--- config.mk ---
export PLATFORM = asap7
export DESIGN_NAME = bus_probe
export DESIGN_NICKNAME = d
export VERILOG_FILES = /design/src/rtl/bus_probe_pkg.sv /design/src/rtl/bus_probe_debounce.sv /design/src/rtl/bus_probe.sv
export SDC_FILE = /design/constraint.sdc
export NUM_CORES = 1
export LEC_CHECK = 0
export ABC_AREA = 1
export BUFFER_PORTS_ARGS = -buffer_cell BUFx2_ASAP7_75t_R
export CAP_MARGIN = 25
export CORE_MARGIN = 0.5
export CORE_UTILIZATION = 63
export CORNER = WC
export CTS_CLUSTER_DIAMETER = 25
export DETAILED_ROUTE_END_ITERATION = 8
export GPL_TIMING_DRIVEN = 0
export PLACE_DENSITY = 0.87
export SYNTH_ARGS = -nofsm -noshare
export SYNTH_HDL_FRONTEND = slang
export SYNTH_SLANG_ARGS = --single-unit
--- constraint.sdc ---
# times in ps, capacitances in fF
create_clock -name clk -period 945 [get_ports clk]
set_input_delay 94.5 -clock clk [delete_from_list [all_inputs] [get_ports clk]]
set_output_delay 94.5 -clock clk [all_outputs]
set_load 1 [all_outputs]
--- src/rtl/bus_probe_pkg.sv ---
// Shared types for the bus probe: display-mode encoding and mode sequencing.
package bus_probe_pkg;

  typedef enum logic [1:0] {
    CUR_ADDR = 2'd0,
    CUR_DATA = 2'd1,
    WR_ADDR  = 2'd2,
    WR_DATA  = 2'd3
  } mode_t;

  localparam int unsigned CNT_W = 16;

  // Mode cycle order, wrapping from the last mode back to the first
  function automatic mode_t next_mode(input mode_t m);
    case (m)
      CUR_ADDR: next_mode = CUR_DATA;
      CUR_DATA: next_mode = WR_ADDR;
      WR_ADDR:  next_mode = WR_DATA;
      default:  next_mode = CUR_ADDR;
    endcase
  endfunction

endpackage

--- src/rtl/bus_probe_debounce.sv ---
// Button conditioner: 2-flop synchronizer, debouncer and rising-edge detector.
// The accepted level flips after the synchronized input has differed from it
// for DEBOUNCE_CYCLES consecutive cycles; press_o pulses for one cycle on a
// 0->1 acceptance.
module debounce
  import bus_probe_pkg::*;
#(
  parameter int unsigned DEBOUNCE_CYCLES = 50000
) (
  input  logic clk,
  input  logic rst,
  input  logic btn_i,
  output logic press_o
);

  localparam logic [CNT_W-1:0] LAST = CNT_W'(DEBOUNCE_CYCLES - 1);

  logic             sync1_q, sync2_q;
  logic             level_q, level_d;
  logic             press_q, press_d;
  logic [CNT_W-1:0] cnt_q, cnt_d;

  // Synchronizer, counter, accepted level and press pulse registers
  always_ff @(posedge clk or posedge rst) begin
    if (rst) begin
      sync1_q <= 1'b0;
      sync2_q <= 1'b0;
      level_q <= 1'b0;
      press_q <= 1'b0;
      cnt_q   <= '0;
    end else begin
      sync1_q <= btn_i;
      sync2_q <= sync1_q;
      level_q <= level_d;
      press_q <= press_d;
      cnt_q   <= cnt_d;
    end
  end

  // Count consecutive disagreeing cycles; any agreement restarts the count
  always_comb begin
    level_d = level_q;
    press_d = 1'b0;
    cnt_d   = '0;
    if (sync2_q != level_q) begin
      if (cnt_q == LAST) begin
        level_d = sync2_q;
        press_d = sync2_q;
      end else begin
        cnt_d = cnt_q + 1'b1;
      end
    end
  end

  assign press_o = press_q;

endmodule

--- src/rtl/bus_probe.sv ---
// Bus probe: captures CPU bus cycles and presents one capture register on a
// 16-bit display value selected by a button-driven mode FSM; a second button
// freezes capture. Optional macro BUS_PROBE_MATCH_EN adds auto-hold when a
// captured bus cycle hits match_addr.
module bus_probe
  import bus_probe_pkg::*;
#(
  parameter int unsigned DEBOUNCE_CYCLES = 50000
) (
  input  logic        clk,
  input  logic        reset,
  input  logic [15:0] addr,
  input  logic [7:0]  din,
  input  logic [7:0]  dout,
  input  logic        rnw,
  input  logic        bus_valid,
  input  logic        btn_mode,
  input  logic        btn_hold,
  input  logic [15:0] match_addr,
  output logic [15:0] data,
  output logic [1:0]  mode,
  output logic        held
);

  logic        mode_press, hold_press;
  mode_t       mode_q, mode_d;
  logic        held_q, held_d;
  logic        cap;
  logic [15:0] cur_addr_q, cur_data_q, wr_addr_q, wr_data_q;
  logic [15:0] data_q, data_d;

  debounce #(.DEBOUNCE_CYCLES(DEBOUNCE_CYCLES)) u_db_mode (
    .clk    (clk),
    .rst    (reset),
    .btn_i  (btn_mode),
    .press_o(mode_press)
  );

  debounce #(.DEBOUNCE_CYCLES(DEBOUNCE_CYCLES)) u_db_hold (
    .clk    (clk),
    .rst    (reset),
    .btn_i  (btn_hold),
    .press_o(hold_press)
  );

  // Mode and hold state registers
  always_ff @(posedge clk or posedge reset) begin
    if (reset) begin
      mode_q <= CUR_ADDR;
      held_q <= 1'b0;
    end else begin
      mode_q <= mode_d;
      held_q <= held_d;
    end
  end

  // Next mode/hold; capture uses the pre-update held so a hold taking effect
  // this cycle still captures and a release this cycle does not
  always_comb begin
    mode_d = mode_q;
    held_d = held_q;
    cap    = bus_valid && !held_q;
    if (mode_press) mode_d = next_mode(mode_q);
    if (hold_press) held_d = !held_q;
`ifdef BUS_PROBE_MATCH_EN
    if (cap && (addr == match_addr)) held_d = 1'b1;
`endif
  end

`ifndef BUS_PROBE_MATCH_EN
  logic unused_match;
  assign unused_match = ^match_addr;
`endif

  // Capture registers for the last bus cycle and the last write cycle
  always_ff @(posedge clk or posedge reset) begin
    if (reset) begin
      cur_addr_q <= '0;
      cur_data_q <= '0;
      wr_addr_q  <= '0;
      wr_data_q  <= '0;
    end else if (cap) begin
      cur_addr_q <= addr;
      cur_data_q <= {8'h00, rnw ? din : dout};
      if (!rnw) begin
        wr_addr_q <= addr;
        wr_data_q <= {8'h00, dout};
      end
    end
  end

  // Select the capture register shown in the current mode
  always_comb begin
    data_d = cur_addr_q;
    case (mode_q)
      CUR_ADDR: data_d = cur_addr_q;
      CUR_DATA: data_d = cur_data_q;
      WR_ADDR:  data_d = wr_addr_q;
      WR_DATA:  data_d = wr_data_q;
      default:  data_d = cur_addr_q;
    endcase
  end

  // Registered display value
  always_ff @(posedge clk or posedge reset) begin
    if (reset) data_q <= '0;
    else       data_q <= data_d;
  end

  assign data = data_q;
  assign mode = mode_q;
  assign held = held_q;

endmodule

; ---- After elaboration in Yosys (flattened, before gate mapping)
; Cells that the tools add are included.
[word_totals]
out_inout_bits = 19
elab_cells = 44
input_bits = 54
reg_bits = 107
[op_classes]
n_reduce_logical = 6
bitwise_logic = 1
n_mux = 11
n_eq_ne = 7
n_addsub = 2
[op_table]
columns = op, count
row1 = 2-to-1 mux 16 bit, 4
row2 = one-hot mux 16 bit (4 select lines), 1
row3 = "adder 16 x 1 -> 16 bit, second input constant", 2
row4 = "equality test 16 bit, second input constant", 2
row5 = 2-to-1 mux 8 bit, 1
row6 = one-hot mux 2 bit (3 select lines), 1
row7 = AND reduction 2 bit, 3
row8 = "equality test 2 bit, second input constant", 2
row9 = 2-to-1 mux 1 bit, 4
row10 = "equality test 2 x 1 -> 1 bit, second input constant", 1
row11 = logical NOT 2 bit, 1
row12 = != test 1 bit, 2
row13 = logical AND 1 bit, 1
row14 = logical NOT 1 bit, 1
row15 = NOT 1 bit, 1

; ---- Logic depth before layout (Yosys ltp)
; Gate-level depths: netlist (run 1).
[logic_depth]
depth_word = 3
ltp_mapped = 7
mapped_depth_nobuf = 6

; ---- Cells and area by module
; From an unflattened synthesis (run 1), not the netlist that was laid out.
[hier_totals]
hier_cells = 639
hier_area_um2 = 91.067
[modules_own_cells]
columns = mod, n_inst, area_per_inst_um2, seq_area_each_um2, cells_each
row1 = bus_probe, 1, 54.500, 25.398, 351
row2 = debounce, 2, 18.283, 7.582, 144

; ---- Worst setup path after synthesis (run 1)
; Ideal clock, no wire load.
[synth_timing]
path_kind = register -> register
from = reg u_db_mode.cnt_q[0]
to = reg u_db_mode.cnt_q[8]
path_slack_ps = 609.9
setup_time_ps = 37.6
synth_period_minus_slack_ps = 335.1
stages_incl_launch_ff = 6
path_buffers = 0
t_arrival_ps = 297.5
required_ps = 907.4
cell_sequence = DFFASRHQNx1 -> NOR2x2 -> NAND2x2 -> NOR2x1 -> XOR2x2 -> NOR2x1
[synth_between]
elab_chain_len = 3
elab_cells_between_ends = 4
cone_classes = add/sub: 1 / eq/ne: 1 / mux: 2
[synth_rtl]
columns = item, line_no
row1 = from (decl), bus_probe_debounce.sv:21  ; logic [CNT_W-1:0] cnt_q, cnt_d;
row2 = from (signal assigned), bus_probe_debounce.sv:36  ; cnt_q <= cnt_d;
row3 = adder 16 x 1 -> 16 bit or equality test 16 bit (tied branches), "bus_probe_debounce.sv:50, bus_probe_debounce.sv:46"
row4 = 2-to-1 mux 16 bit *, bus_probe_debounce.sv:46  ; if (cnt_q == LAST) begin
row5 = 2-to-1 mux 16 bit *, bus_probe_debounce.sv:45  ; if (sync2_q != level_q) begin
row6 = net u_db_mode.cnt_d[8], bus_probe_debounce.sv:21
; The timed path passes the listed nets; every way through them passes the cells marked *.
; A chain may end at the register's enable or synchronous reset.

; ---- Worst setup path after layout (run 1)
[layout_timing]
from = reg mode_q[1], in the netlist mode[1]
to = out mode[1]
[layout_rtl]
columns = item, line_no
row1 = from (decl), bus_probe.sv:26  ; mode_t mode_q, mode_d;
row2 = from (signal assigned), bus_probe.sv:52  ; mode_q <= mode_d;
row3 = to (decl), bus_probe.sv:21  ; output logic [1:0] mode,
; No word-level cell between the ends.

==> results.cfg, run 1 <==
[finish]
multi_input_area_sq_um = 34.6
n_antenna_cell = 0
drive_gt1_share_pct = 19.1
area_delta_synth_final_pct = 16.9
final_util_pct = 75.6
fin_nets = 777
regArea_sq_um = 40.6
fill_cells = 617

[drt]
drc_errors = 0
vias = 5143
ant_nets = 0
drtIter0Drc = 91
vias_per_cell = 6.36
post_drt_wl_per_cell_um = 1.69
first_pass_iters = 2
finalWirelength_um = 1370

[global_routing]
grt_max_degree = 43
grt_pass1_wl_um = 2250
grt_use_total_pct = 11.7
overflow = 0
grt_pass1_vias = 5000

[sta]
final-hold-violation-count = 0
rsz0062_at_grt = false
max_freq_ghz = 2.35
finalSetupViolCount = 0
worst_slew_pin_slew_ps = 134
slew-limit-headroom_pct = 58.0
min_period_over_period_pct = 45.0
fin_tns_setup_ps = 0
min_period_ps = 425
finalHoldWorstSlack_ps = 15.1
setup_slack_ps = 520
finClkSkew_ps = 7.81
maxSlewViolCount = 0

[placement]
post-place-ws_ps = 581
gp_congestion = 0.561
place_hpwl_um = 1030
io_buffer_count = 55

[synthesis]
synthXorXnorAreaFrac_pct = 1.99
syn_area_sq_um = 80.4
synthDistinctLibCells = 32
ys_warn_count = 1
synthAdderAreaFrac_pct = 0
syn_inst = 547
synth_compound_area_share_pct = 14.1
synth_comb_area_leader = simple AND/OR/NAND/NOR gates
ys_ff_latch = 107
ys_async_sr_fraction_pct = 100
synth_area_per_cell_sq_um = 0.147
synth-seq-area-share_pct = 50.4
synth_simple_gate_area_share_pct = 26.9
synth-main-ff-cell = DFFASRHQNx1

[setup_path]
r2r-end = wr_data_q[7]$_DFFE_PP0P_
crit_type = flip-flop to primary output
ff2ff_path_depth = 7
worstPathRequired_ps = 851
critPathMaxFanout = 8
cp-end-kind = primary output
regToRegStartpoint = held$_DFFE_PP0P_
crit_arrival_ps = 330
reg2reg_slack_ps = 577
start_kind = flip-flop

[cts]
cts-root-buf = BUFx4
cts_tree = built
cts_setup_buffers = 0
insertion_delay_ps = 99
cts_max_path_buffers = 2
postCtsResizedCells = 0
cts_max_level = 3
cts_hold_buf = 2
cts_sinks = 107
clkSlewWorstSetupHoldPaths_ps = 45
cts_buffers = 9

[floorplanning]
die_width_um = 12.3
initial_utilization_pct = 64.7
core.rowCount = 41
die_h_um = 12.3
boundaryPins = 73
dieArea_sq_um = 151
fp.coreArea_sq_um = 124

[pwr]
peakVddDrop_mv = 2.41
p_leak_nw = 834
total_power_mw = 0.174
power.density_mw_per_mm2 = 1850

[flow_run]
cap_violations = 0

[outcome]
outcome = completed

[min_path]
hold_path_class = input pin to asynchronous set/reset pin
==> area by class of cell <==
| type | instances | share of cell area [%] |
|---|---|---|
| clock buffers | 12 | 1.60 |
| clock inverters | 3 | 0.248 |
| well taps | 82 | 2.54 |
| flip-flops and latches | 107 | 43.1 |
| multi-input cells | 350 | 36.8 |
| plain buffers | 17 | 2.06 |
| repair buffers | 59 | 5.10 |
| inverters | 72 | 3.53 |
| tie cells | 107 | 4.98 |
==> critical path: stages, from the launching register on <==
cell and delay [ps]:
DFFASRHQNx1 93, BUFx3 46, INVx1 46, BUFx2 44
==> kinds of logic after synthesis <==
| group | Yosys count |
|---|---|
| AOI/OAI and AO/OA | 108 |
| xor gates and xnor gates | 10 |
| buffers and inverters | 89 |
| DFF | 107 |
| other | 1 |
| and+or+nand+nor | 232 |
==> sequential cells by signal, indices dropped and copies added (netlist names), 2 cells and up <==
name and count:
cur_addr_q 16, data 16, u_db_hold.cnt_q 16, u_db_mode.cnt_q 16, wr_addr_q 16, cur_data_q 8
wr_data_q 8, mode 2
==> cells in the mapped netlist, types with 2 or more instances <==
cell type,number,area share [%]
AND4x1,2,0.25
NOR3x1,2,0.40
OA21x2,4,0.51
DFFASRHQNx1,107,50
BUFx3,5,0.54
NAND3x1,8,1.6
AOI21x1,15,2.2
OA22x2,4,0.73
NAND2x2,3,0.54
NAND2x1,65,7.1
OAI22x1,8,1.5
BUFx2,5,0.45
AND3x1,14,1.5
AO22x2,8,1.5
NOR2x2,5,0.91
XNOR2x2,3,0.60
AO21x2,2,0.25
BUFx6f,6,1.1
AND2x2,7,0.76
AO21x1,59,6.4
INVx1,69,3.8
XOR2x2,7,1.4
OR4x1,4,0.51
OR3x1,4,0.44
NOR2x1,117,13
OAI21x1,8,1.2
==> cell usage in the layout (no fill, tap or decap), drive strengths merged, types with 14 or more instances in the layout <==
master and count:
INV 75, TIEHI 107, AOI21 15, DFFASRHQN 107
NOR2 122, NAND2 68, BUF 88, AO21 61
AND3 14
==> metal layers <==
metal / wire length, um / GRT usage [%] / up-vias / share of wire [%]
M1: - / - / 1966 / -
M2: 458 / 24.9 / 2820 / 34
M3: 746 / 25.6 / 317 / 55
M4: 132 / 4.15 / 40 / 9.7
M5: 29 / 2.69 / 0 / 2.1
M6: 0 / 0 / 0 / 0
M7: 0 / 0 / - / 0
==> how the worst max path moves through the flow <==
| stage | startpoint | endpoint | slack [ps] | cells past startpoint |
|---|---|---|---|---|
| final | mode[1]$_DFFE_PP0P_ | mode[1] | 520 | 3 |
| after global routing | mode[1]$_DFFE_PP0P_ | mode[1] | 503 | 3 |
| after CTS | mode[1]$_DFFE_PP0P_ | mode[1] | 520 | 3 |
| after detailed placement | u_db_hold.cnt_q[0]$_DFF_PP0_ | u_db_hold.cnt_q[8]$_DFF_PP0_ | 581 | 5 |
| after global placement | reset | data[0]$_DFF_PP0_ | 198 | 2 |
| after floorplan | reset | cur_addr_q[0]$_DFFE_PP0P_ | 347 | 1 |
==> through the flow <==
step / area, sq um / instances
finish: 94.0 / 809
floorplan: 85.1 / 653
global route: 94.0 / 809
CTS: 94.0 / 809
detailed placement: 92.2 / 792
global placement: 91.5 / 790
==> power by group <==
group / switching (mW) / total, mW / internal [mW] / leakage, nW
registers: 0.00596 / 0.0890 / 0.0828 / 234
logic: 0.0143 / 0.0277 / 0.0129 / 569
clock network: 0.0331 / 0.0574 / 0.0243 / 30.2
Note: power is estimated with default switching activity, not from simulation.
==> run 2, diff against run 1 <==
--- a/config.mk
+++ b/config.mk
@@ -5,16 +5,16 @@
 export SDC_FILE = /design/constraint.sdc
 export NUM_CORES = 1
 export LEC_CHECK = 0
-export ABC_AREA = 1
+export ABC_AREA = 0
 export BUFFER_PORTS_ARGS = -buffer_cell BUFx2_ASAP7_75t_R
 export CAP_MARGIN = 25
 export CORE_MARGIN = 0.5
-export CORE_UTILIZATION = 63
+export CORE_UTILIZATION = 58
 export CORNER = WC
 export CTS_CLUSTER_DIAMETER = 25
 export DETAILED_ROUTE_END_ITERATION = 8
 export GPL_TIMING_DRIVEN = 0
-export PLACE_DENSITY = 0.87
+export PLACE_DENSITY = 0.81
 export SYNTH_ARGS = -nofsm -noshare
 export SYNTH_HDL_FRONTEND = slang
 export SYNTH_SLANG_ARGS = --single-unit
==> constraint.sdc (replaced) <==
# times in ps, capacitances in fF
create_clock -name clk -period 400 [get_ports clk]
set_input_delay 40 -clock clk [delete_from_list [all_inputs] [get_ports clk]]
set_output_delay 40 -clock clk [all_outputs]
set_load 1 [all_outputs]
==> results.cfg, run 2 <==
[drt]
drtIter0Drc = 122
vias_per_cell = 6.34
ant_nets = 0
first_pass_iters = 4
post_drt_wl_per_cell_um = 1.64
vias = 5299
drc_errors = 0
finalWirelength_um = 1370

[setup_path]
cp-end-kind = flip-flop
cpMaxStageDelayCell = DFFASRHQNx1
crit_arrival_ps = 500
ff2ff_path_depth = 5
crit_family = simple AND/OR/NAND/NOR gates
worstPathRequired_ps = 475
cp.depth = 5
path_buf_inv = 1
crit_type = flip-flop to flip-flop
critPathLaunch = u_db_hold.cnt_q[4]$_DFF_PP0_
cp_cell_sequence = OR5x2, OR4x2, BUFx6f, OAI21x1, AND4x2
critPathMaxFanout = 5
regToRegStartpoint = u_db_hold.cnt_q[4]$_DFF_PP0_
start_kind = flip-flop
slowest_delay_ps = 105

[outcome]
violations = negative setup slack
outcome = complete, but fails checks

[pwr]
power.density_mw_per_mm2 = 4630
peakVddDrop_mv = 2.27
p_leak_nw = 925

[finish]
final_common_cell = BUFx2
fin_nets = 801
drive_gt1_share_pct = 41.5
final_cell_mix = 167 x BUFx2, 107 x DFFASRHQNx1, 107 x TIEHIx1
area_delta_synth_final_pct = 26.8
fill_cells = 658
n_antenna_cell = 0

[global_routing]
overflow = 0
grt_pass1_vias = 5091
grt_use_total_pct = 11.7
grt_pass1_wl_um = 2290
grt_max_degree = 43

[synthesis]
synth_area_per_cell_sq_um = 0.155
synth-main-ff-cell = DFFASRHQNx1
synth-seq-area-share_pct = 54.0
post_synth_main_area_contributors = DFFASRHQNx1 54%, NAND2x1 9.2%, OA21x2 5.7%
syn_area_sq_um = 75.1
synth_top_cells_by_count = 107 x DFFASRHQNx1, 79 x NAND2x1, 58 x INVx1
yosysMostFrequentCell = DFFASRHQNx1
syn_inst = 486
yosysTopAreaCellShare_pct = 54.0
synth_simple_gate_area_share_pct = 20.3
synth_compound_area_share_pct = 15.8
synthAdderAreaFrac_pct = 0
ys_async_sr_fraction_pct = 100
ys_warn_count = 1
yosysTopAreaCell = DFFASRHQNx1
synth_comb_area_leader = simple AND/OR/NAND/NOR gates
ys_ff_latch = 107
synthDistinctLibCells = 28
synthXorXnorAreaFrac_pct = 2.35

[cts]
cts_sinks = 107
cts_buffers = 9
clkSlewWorstSetupHoldPaths_ps = 45
cts_tree = built
cts_max_level = 3
cts-root-buf = BUFx4
insertion_delay_ps = 97
cts_max_path_buffers = 2

[floorplanning]
boundaryPins = 73
fp.coreArea_sq_um = 129
dieArea_sq_um = 153
core.rowCount = 42
die_h_um = 12.4
initial_utilization_pct = 58.4
die_width_um = 12.4

[sta]
slew-limit-headroom_pct = 69.6
rsz0062_at_grt = true
min_period_over_period_pct = 106
final-hold-violation-count = 0
fin_tns_setup_ps = -174
finalHoldWorstSlack_ps = 9.97
min_period_ps = 425
worst_slew_pin_slew_ps = 97.3
finClkSkew_ps = 7.58
max_freq_ghz = 2.36
setup_slack_ps = -24.6
maxSlewViolCount = 0
finalSetupViolCount = 10

[placement]
io_buffer_count = 55
place_hpwl_um = 924
gp_congestion = 0.520

[min_path]
hold_path_class = input pin to asynchronous set/reset pin

[flow_run]
cap_violations = 0
run 2: changes by cell type after synthesis, moves of 11 or more:
| cell | before | now |
|---|---|---|
| AO21x1 | 59 | 8 |
| BUFx2 | 5 | 29 |
| INVx1 | 69 | 58 |
| NAND2x1 | 65 | 79 |
| NOR2x1 | 117 | 3 |
| OA211x2 | 0 | 29 |
| OA21x2 | 4 | 42 |
| OAI21x1 | 8 | 20 |
| OR2x2 | 0 | 15 |
run 2: power by group:
part	total, mW	switching [mW]	internal [mW]	leakage (nW)
Combinational	0.0805	0.0375	0.0424	640
Sequential	0.217	0.0123	0.205	251
Clock	0.143	0.0779	0.0653	33.7
Total	0.441	0.128	0.313	925
run 2: area by class of cell:
class                   count  area (sq um)  area share (%)
flip-flops and latches    107          40.6            42.6
multi-input cells         284          28.9            30.3
repair buffers            146          11.2            11.7
tie cells                 107          4.68            4.91
plain buffers              34          2.93            3.08
inverters                  58          2.65            2.79
well taps                  84          2.45            2.57
clock buffers              14          1.75            1.84
clock inverters             2         0.175           0.184
run 2: metrics by stage:
step	utilization (%)	cells	cell area [sq um]	worst slack [ps]	power [mW]
2_1_floorplan	-	592	79.8	-38.4	0.275
3_3_place_gp	67.1	731	86.2	-55.1	0.290
3_5_place_dp	67.6	733	86.9	-57.2	0.293
4_1_cts	73.9	832	95.0	-24.1	0.441
5_1_grt	74.1	836	95.3	-28.2	0.456
6_report	74.1	836	95.3	-24.6	0.441
run 2: worst register-to-register path, stage by stage (launching register included):
cell	delay, ps
DFFASRHQNx1	105
OR5x2	100
OR4x2	86
BUFx6f	41
OAI21x1	19
AND4x2	53
run 2: worst paths after layout:
kind / endpoint / slack (ps)
hold / removal: u_db_mode.cnt_q[0]$_DFF_PP0_ / 10
min in group clk: u_db_mode.sync1_q$_DFF_PP0_ / 16
setup / recovery: u_db_hold.cnt_q[9]$_DFF_PP0_ / -25
setup reg to reg: u_db_hold.cnt_q[9]$_DFF_PP0_ / -25
max in group asynchronous: wr_addr_q[5]$_DFFE_PP0P_ / 272
hold reg to reg: u_db_hold.sync2_q$_DFF_PP0_ / 68
run 2: per-layer routing:
layer	vias to the layer above	wire length, um	GRT usage [%]
M7	-	0	0
M1	2012	-	-
M4	48	113	2.16
M3	312	754	25.9
M6	0	0	0
M2	2927	470	25.9
M5	0	35	3.36
run 2: kinds of logic after synthesis:
| group | Yosys count |
|---|---|
| other cells | 1 |
| simple gates | 164 |
| xor+xnor | 11 |
| flops | 107 |
| buf+inv | 94 |
| compound gates | 109 |
run 2: repair_timing:
action,in CTS,in global routing
hold buffers,63,1
setup buffers,19,5
resized for setup,7,3
pin swaps,3,6
setup endpoints to repair,34,21
cloned,1,0
hold endpoints to repair,80,2
==> run 3, diff against run 2 <==
--- a/config.mk
+++ b/config.mk
@@ -9,12 +9,14 @@
 export BUFFER_PORTS_ARGS = -buffer_cell BUFx2_ASAP7_75t_R
 export CAP_MARGIN = 25
 export CORE_MARGIN = 0.5
-export CORE_UTILIZATION = 58
+export CORE_UTILIZATION = 59
 export CORNER = WC
 export CTS_CLUSTER_DIAMETER = 25
 export DETAILED_ROUTE_END_ITERATION = 8
 export GPL_TIMING_DRIVEN = 0
-export PLACE_DENSITY = 0.81
+export PLACE_DENSITY = 0.82
 export SYNTH_ARGS = -nofsm -noshare
 export SYNTH_HDL_FRONTEND = slang
+export SYNTH_HIERARCHICAL = 1
+export SYNTH_MINIMUM_KEEP_SIZE = 0
 export SYNTH_SLANG_ARGS = --single-unit
==> results.cfg, run 3 <==
[outcome]
outcome = completed

[synthesis]
synth_top_cells_by_count = 107 x DFFASRHQNx1, 80 x INVx1, 48 x NAND2x1
synth_area_per_cell_sq_um = 0.152
syn_area_sq_um = 77.9
ys_async_sr_fraction_pct = 100
ys_ff_latch = 107
synthDistinctLibCells = 33
yosysTopAreaCellShare_pct = 52.1
yosysTopAreaCell = DFFASRHQNx1
syn_inst = 513
post_synth_main_area_contributors = DFFASRHQNx1 52%, NAND2x1 5.4%, OA21x2 5.2%
yosysMostFrequentCell = DFFASRHQNx1
synth-main-ff-cell = DFFASRHQNx1
ys_warn_count = 34
synth-seq-area-share_pct = 52.1

[drt]
finalWirelength_um = 1500
ant_nets = 0
first_pass_iters = 4
drc_errors = 0
drtIter0Drc = 151
post_drt_wl_per_cell_um = 1.74
vias_per_cell = 6.45
vias = 5551

[placement]
place_hpwl_um = 1030
gp_congestion = 0.553
io_buffer_count = 56

[setup_path]
crit_arrival_ps = 473
worstPathRequired_ps = 473
start_kind = flip-flop
cpMaxStageDelayCell = DFFASRHQNx1
crit_type = flip-flop to flip-flop
slowest_delay_ps = 101
cp_cell_sequence = OR4x1, OR5x1, BUFx6f, BUFx6f, XNOR2x1, AND2x2
crit_top_cell = BUFx6f
cp-end-kind = flip-flop
critPathMaxFanout = 5

[global_routing]
grt_pass1_vias = 5241
grt_use_total_pct = 12.7
grt_max_degree = 26
overflow = 0
grt_pass1_wl_um = 2440

[floorplanning]
fp.coreArea_sq_um = 129
boundaryPins = 73
die_h_um = 12.5
core.rowCount = 42
dieArea_sq_um = 156
die_width_um = 12.5
initial_utilization_pct = 60.3

[sta]
maxSlewViolCount = 0
worst_slew_pin_slew_ps = 265
min_period_over_period_pct = 100
finClkSkew_ps = 8.15
fin_tns_setup_ps = 0
rsz0062_at_grt = true
max_freq_ghz = 2.50
final-hold-violation-count = 0
finalSetupViolCount = 0
min_period_ps = 400
finalHoldWorstSlack_ps = 14.0
slew-limit-headroom_pct = 17.3

[min_path]
hold_path_class = input pin to flip-flop

[cts]
cts_tree = built
cts_max_level = 3
clkSlewWorstSetupHoldPaths_ps = 45
cts_buffers = 9
cts-root-buf = BUFx4
cts_sinks = 107
cts_max_path_buffers = 2
insertion_delay_ps = 100

[pwr]
peakVddDrop_mv = 2.13
power.density_mw_per_mm2 = 4410
p_leak_nw = 982

[finish]
final_common_cell = BUFx2
drive_gt1_share_pct = 39.9
final_util_pct = 75.4
fin_nets = 827
final_cell_mix = 154 x BUFx2, 107 x DFFASRHQNx1, 107 x TIEHIx1
n_antenna_cell = 0
fill_cells = 611
area_delta_synth_final_pct = 25.2

[flow_run]
cap_violations = 0
==> run 3: changes by cell type in the layout (fill, tap and decap cells not counted), sizes merged, moves of 4 or more <==
cell	previous run	this run
AND4	8	12
INV	60	85
OR2	15	10
NAND2	79	49
OR3	12	38
XNOR2	2	7
==> run 3: stage by stage <==
stage	worst slack, ps	area (sq um)	power (mW)	cells
4_1_cts	-11.9	97.4	0.430	858
5_1_grt	-9.60	97.5	0.442	861
2_1_floorplan	-33.5	82.4	0.276	617
3_3_place_gp	-50.3	88.9	0.291	757
6_report	0.0634	97.5	0.430	861
3_5_place_dp	-52.1	89.5	0.294	759
==> run 3: timing repair <==
| action | in CTS | in global routing |
|---|---|---|
| pin swaps | 9 | 8 |
| hold endpoints to repair | 54 | 0 |
| hold buffers | 62 | 0 |
| setup buffers | 25 | 5 |
| endpoints found under the setup margin | 15 | 19 |
| resized for setup | 11 | 3 |
==> run 3: path summary, 6_finish.rpt <==
kind                                                  to                         start  slack, ps  depth (start not counted)
min in group asynchronous               held$_DFFE_PP0P_                         reset         17                          4
max in group asynchronous       wr_addr_q[1]$_DFFE_PP0P_                         reset        280                          5
hold reg to reg              u_db_mode/sync2_q$_DFF_PP0_   u_db_mode/sync1_q$_DFF_PP0_         67                          1
setup / recovery           u_db_hold/cnt_q[11]$_DFF_PP0_  u_db_hold/cnt_q[2]$_DFF_PP0_       0.06                          6
setup reg to reg           u_db_hold/cnt_q[11]$_DFF_PP0_  u_db_hold/cnt_q[2]$_DFF_PP0_       0.06                          6
hold / removal               u_db_hold/sync1_q$_DFF_PP0_                      btn_hold         14                          4
==> run 3: layout make-up <==
class                      instances  area [sq um]  area share (%)
sequential                       107          40.6            41.6
clock inverter                     3         0.248           0.254
tap                               84          2.45            2.51
clock buffer                      12          1.40            1.44
inverter                          82          3.67            3.77
buffer                            35          4.01            4.11
timing repair buffer             150          11.6            11.9
tie                              107          4.68            4.80
multi-input combinational        281          28.8            29.6
==> run 3: cell families after synthesis <==
kind of cell           count (synthesis)  synth area share (%)
flip-flops                           107                  52.1
AO/OA/AOI/OAI                        108                  15.1
AND/OR/NAND/NOR                      160                  19.2
buffers and inverters                122                  10.7
XOR/XNOR                              13                  2.72
other                                  3                 0.169
==> run 3: worst max-delay path, delay by kind of cell, from the launching register on <==
family / cells / cell delay, ps
buffers and inverters: 2 / 62
and+or+nand+nor: 3 / 196
DFF: 1 / 101
xor gates and xnor gates: 1 / 16
==> run 3: power by group <==
group	leakage [nW]	switching, mW	internal [mW]
clock network	28.2	0.0776	0.0531
registers	250	0.0101	0.205
logic	703	0.0395	0.0436
total	982	0.127	0.302
==> run 3: layer usage <==
metal  global-route usage, %  wire length (um)
M5                      2.37                32
M3                      28.3               838
M4                      3.64               143
M7                         0                 0
M2                      27.3               487
M6                         0                 0
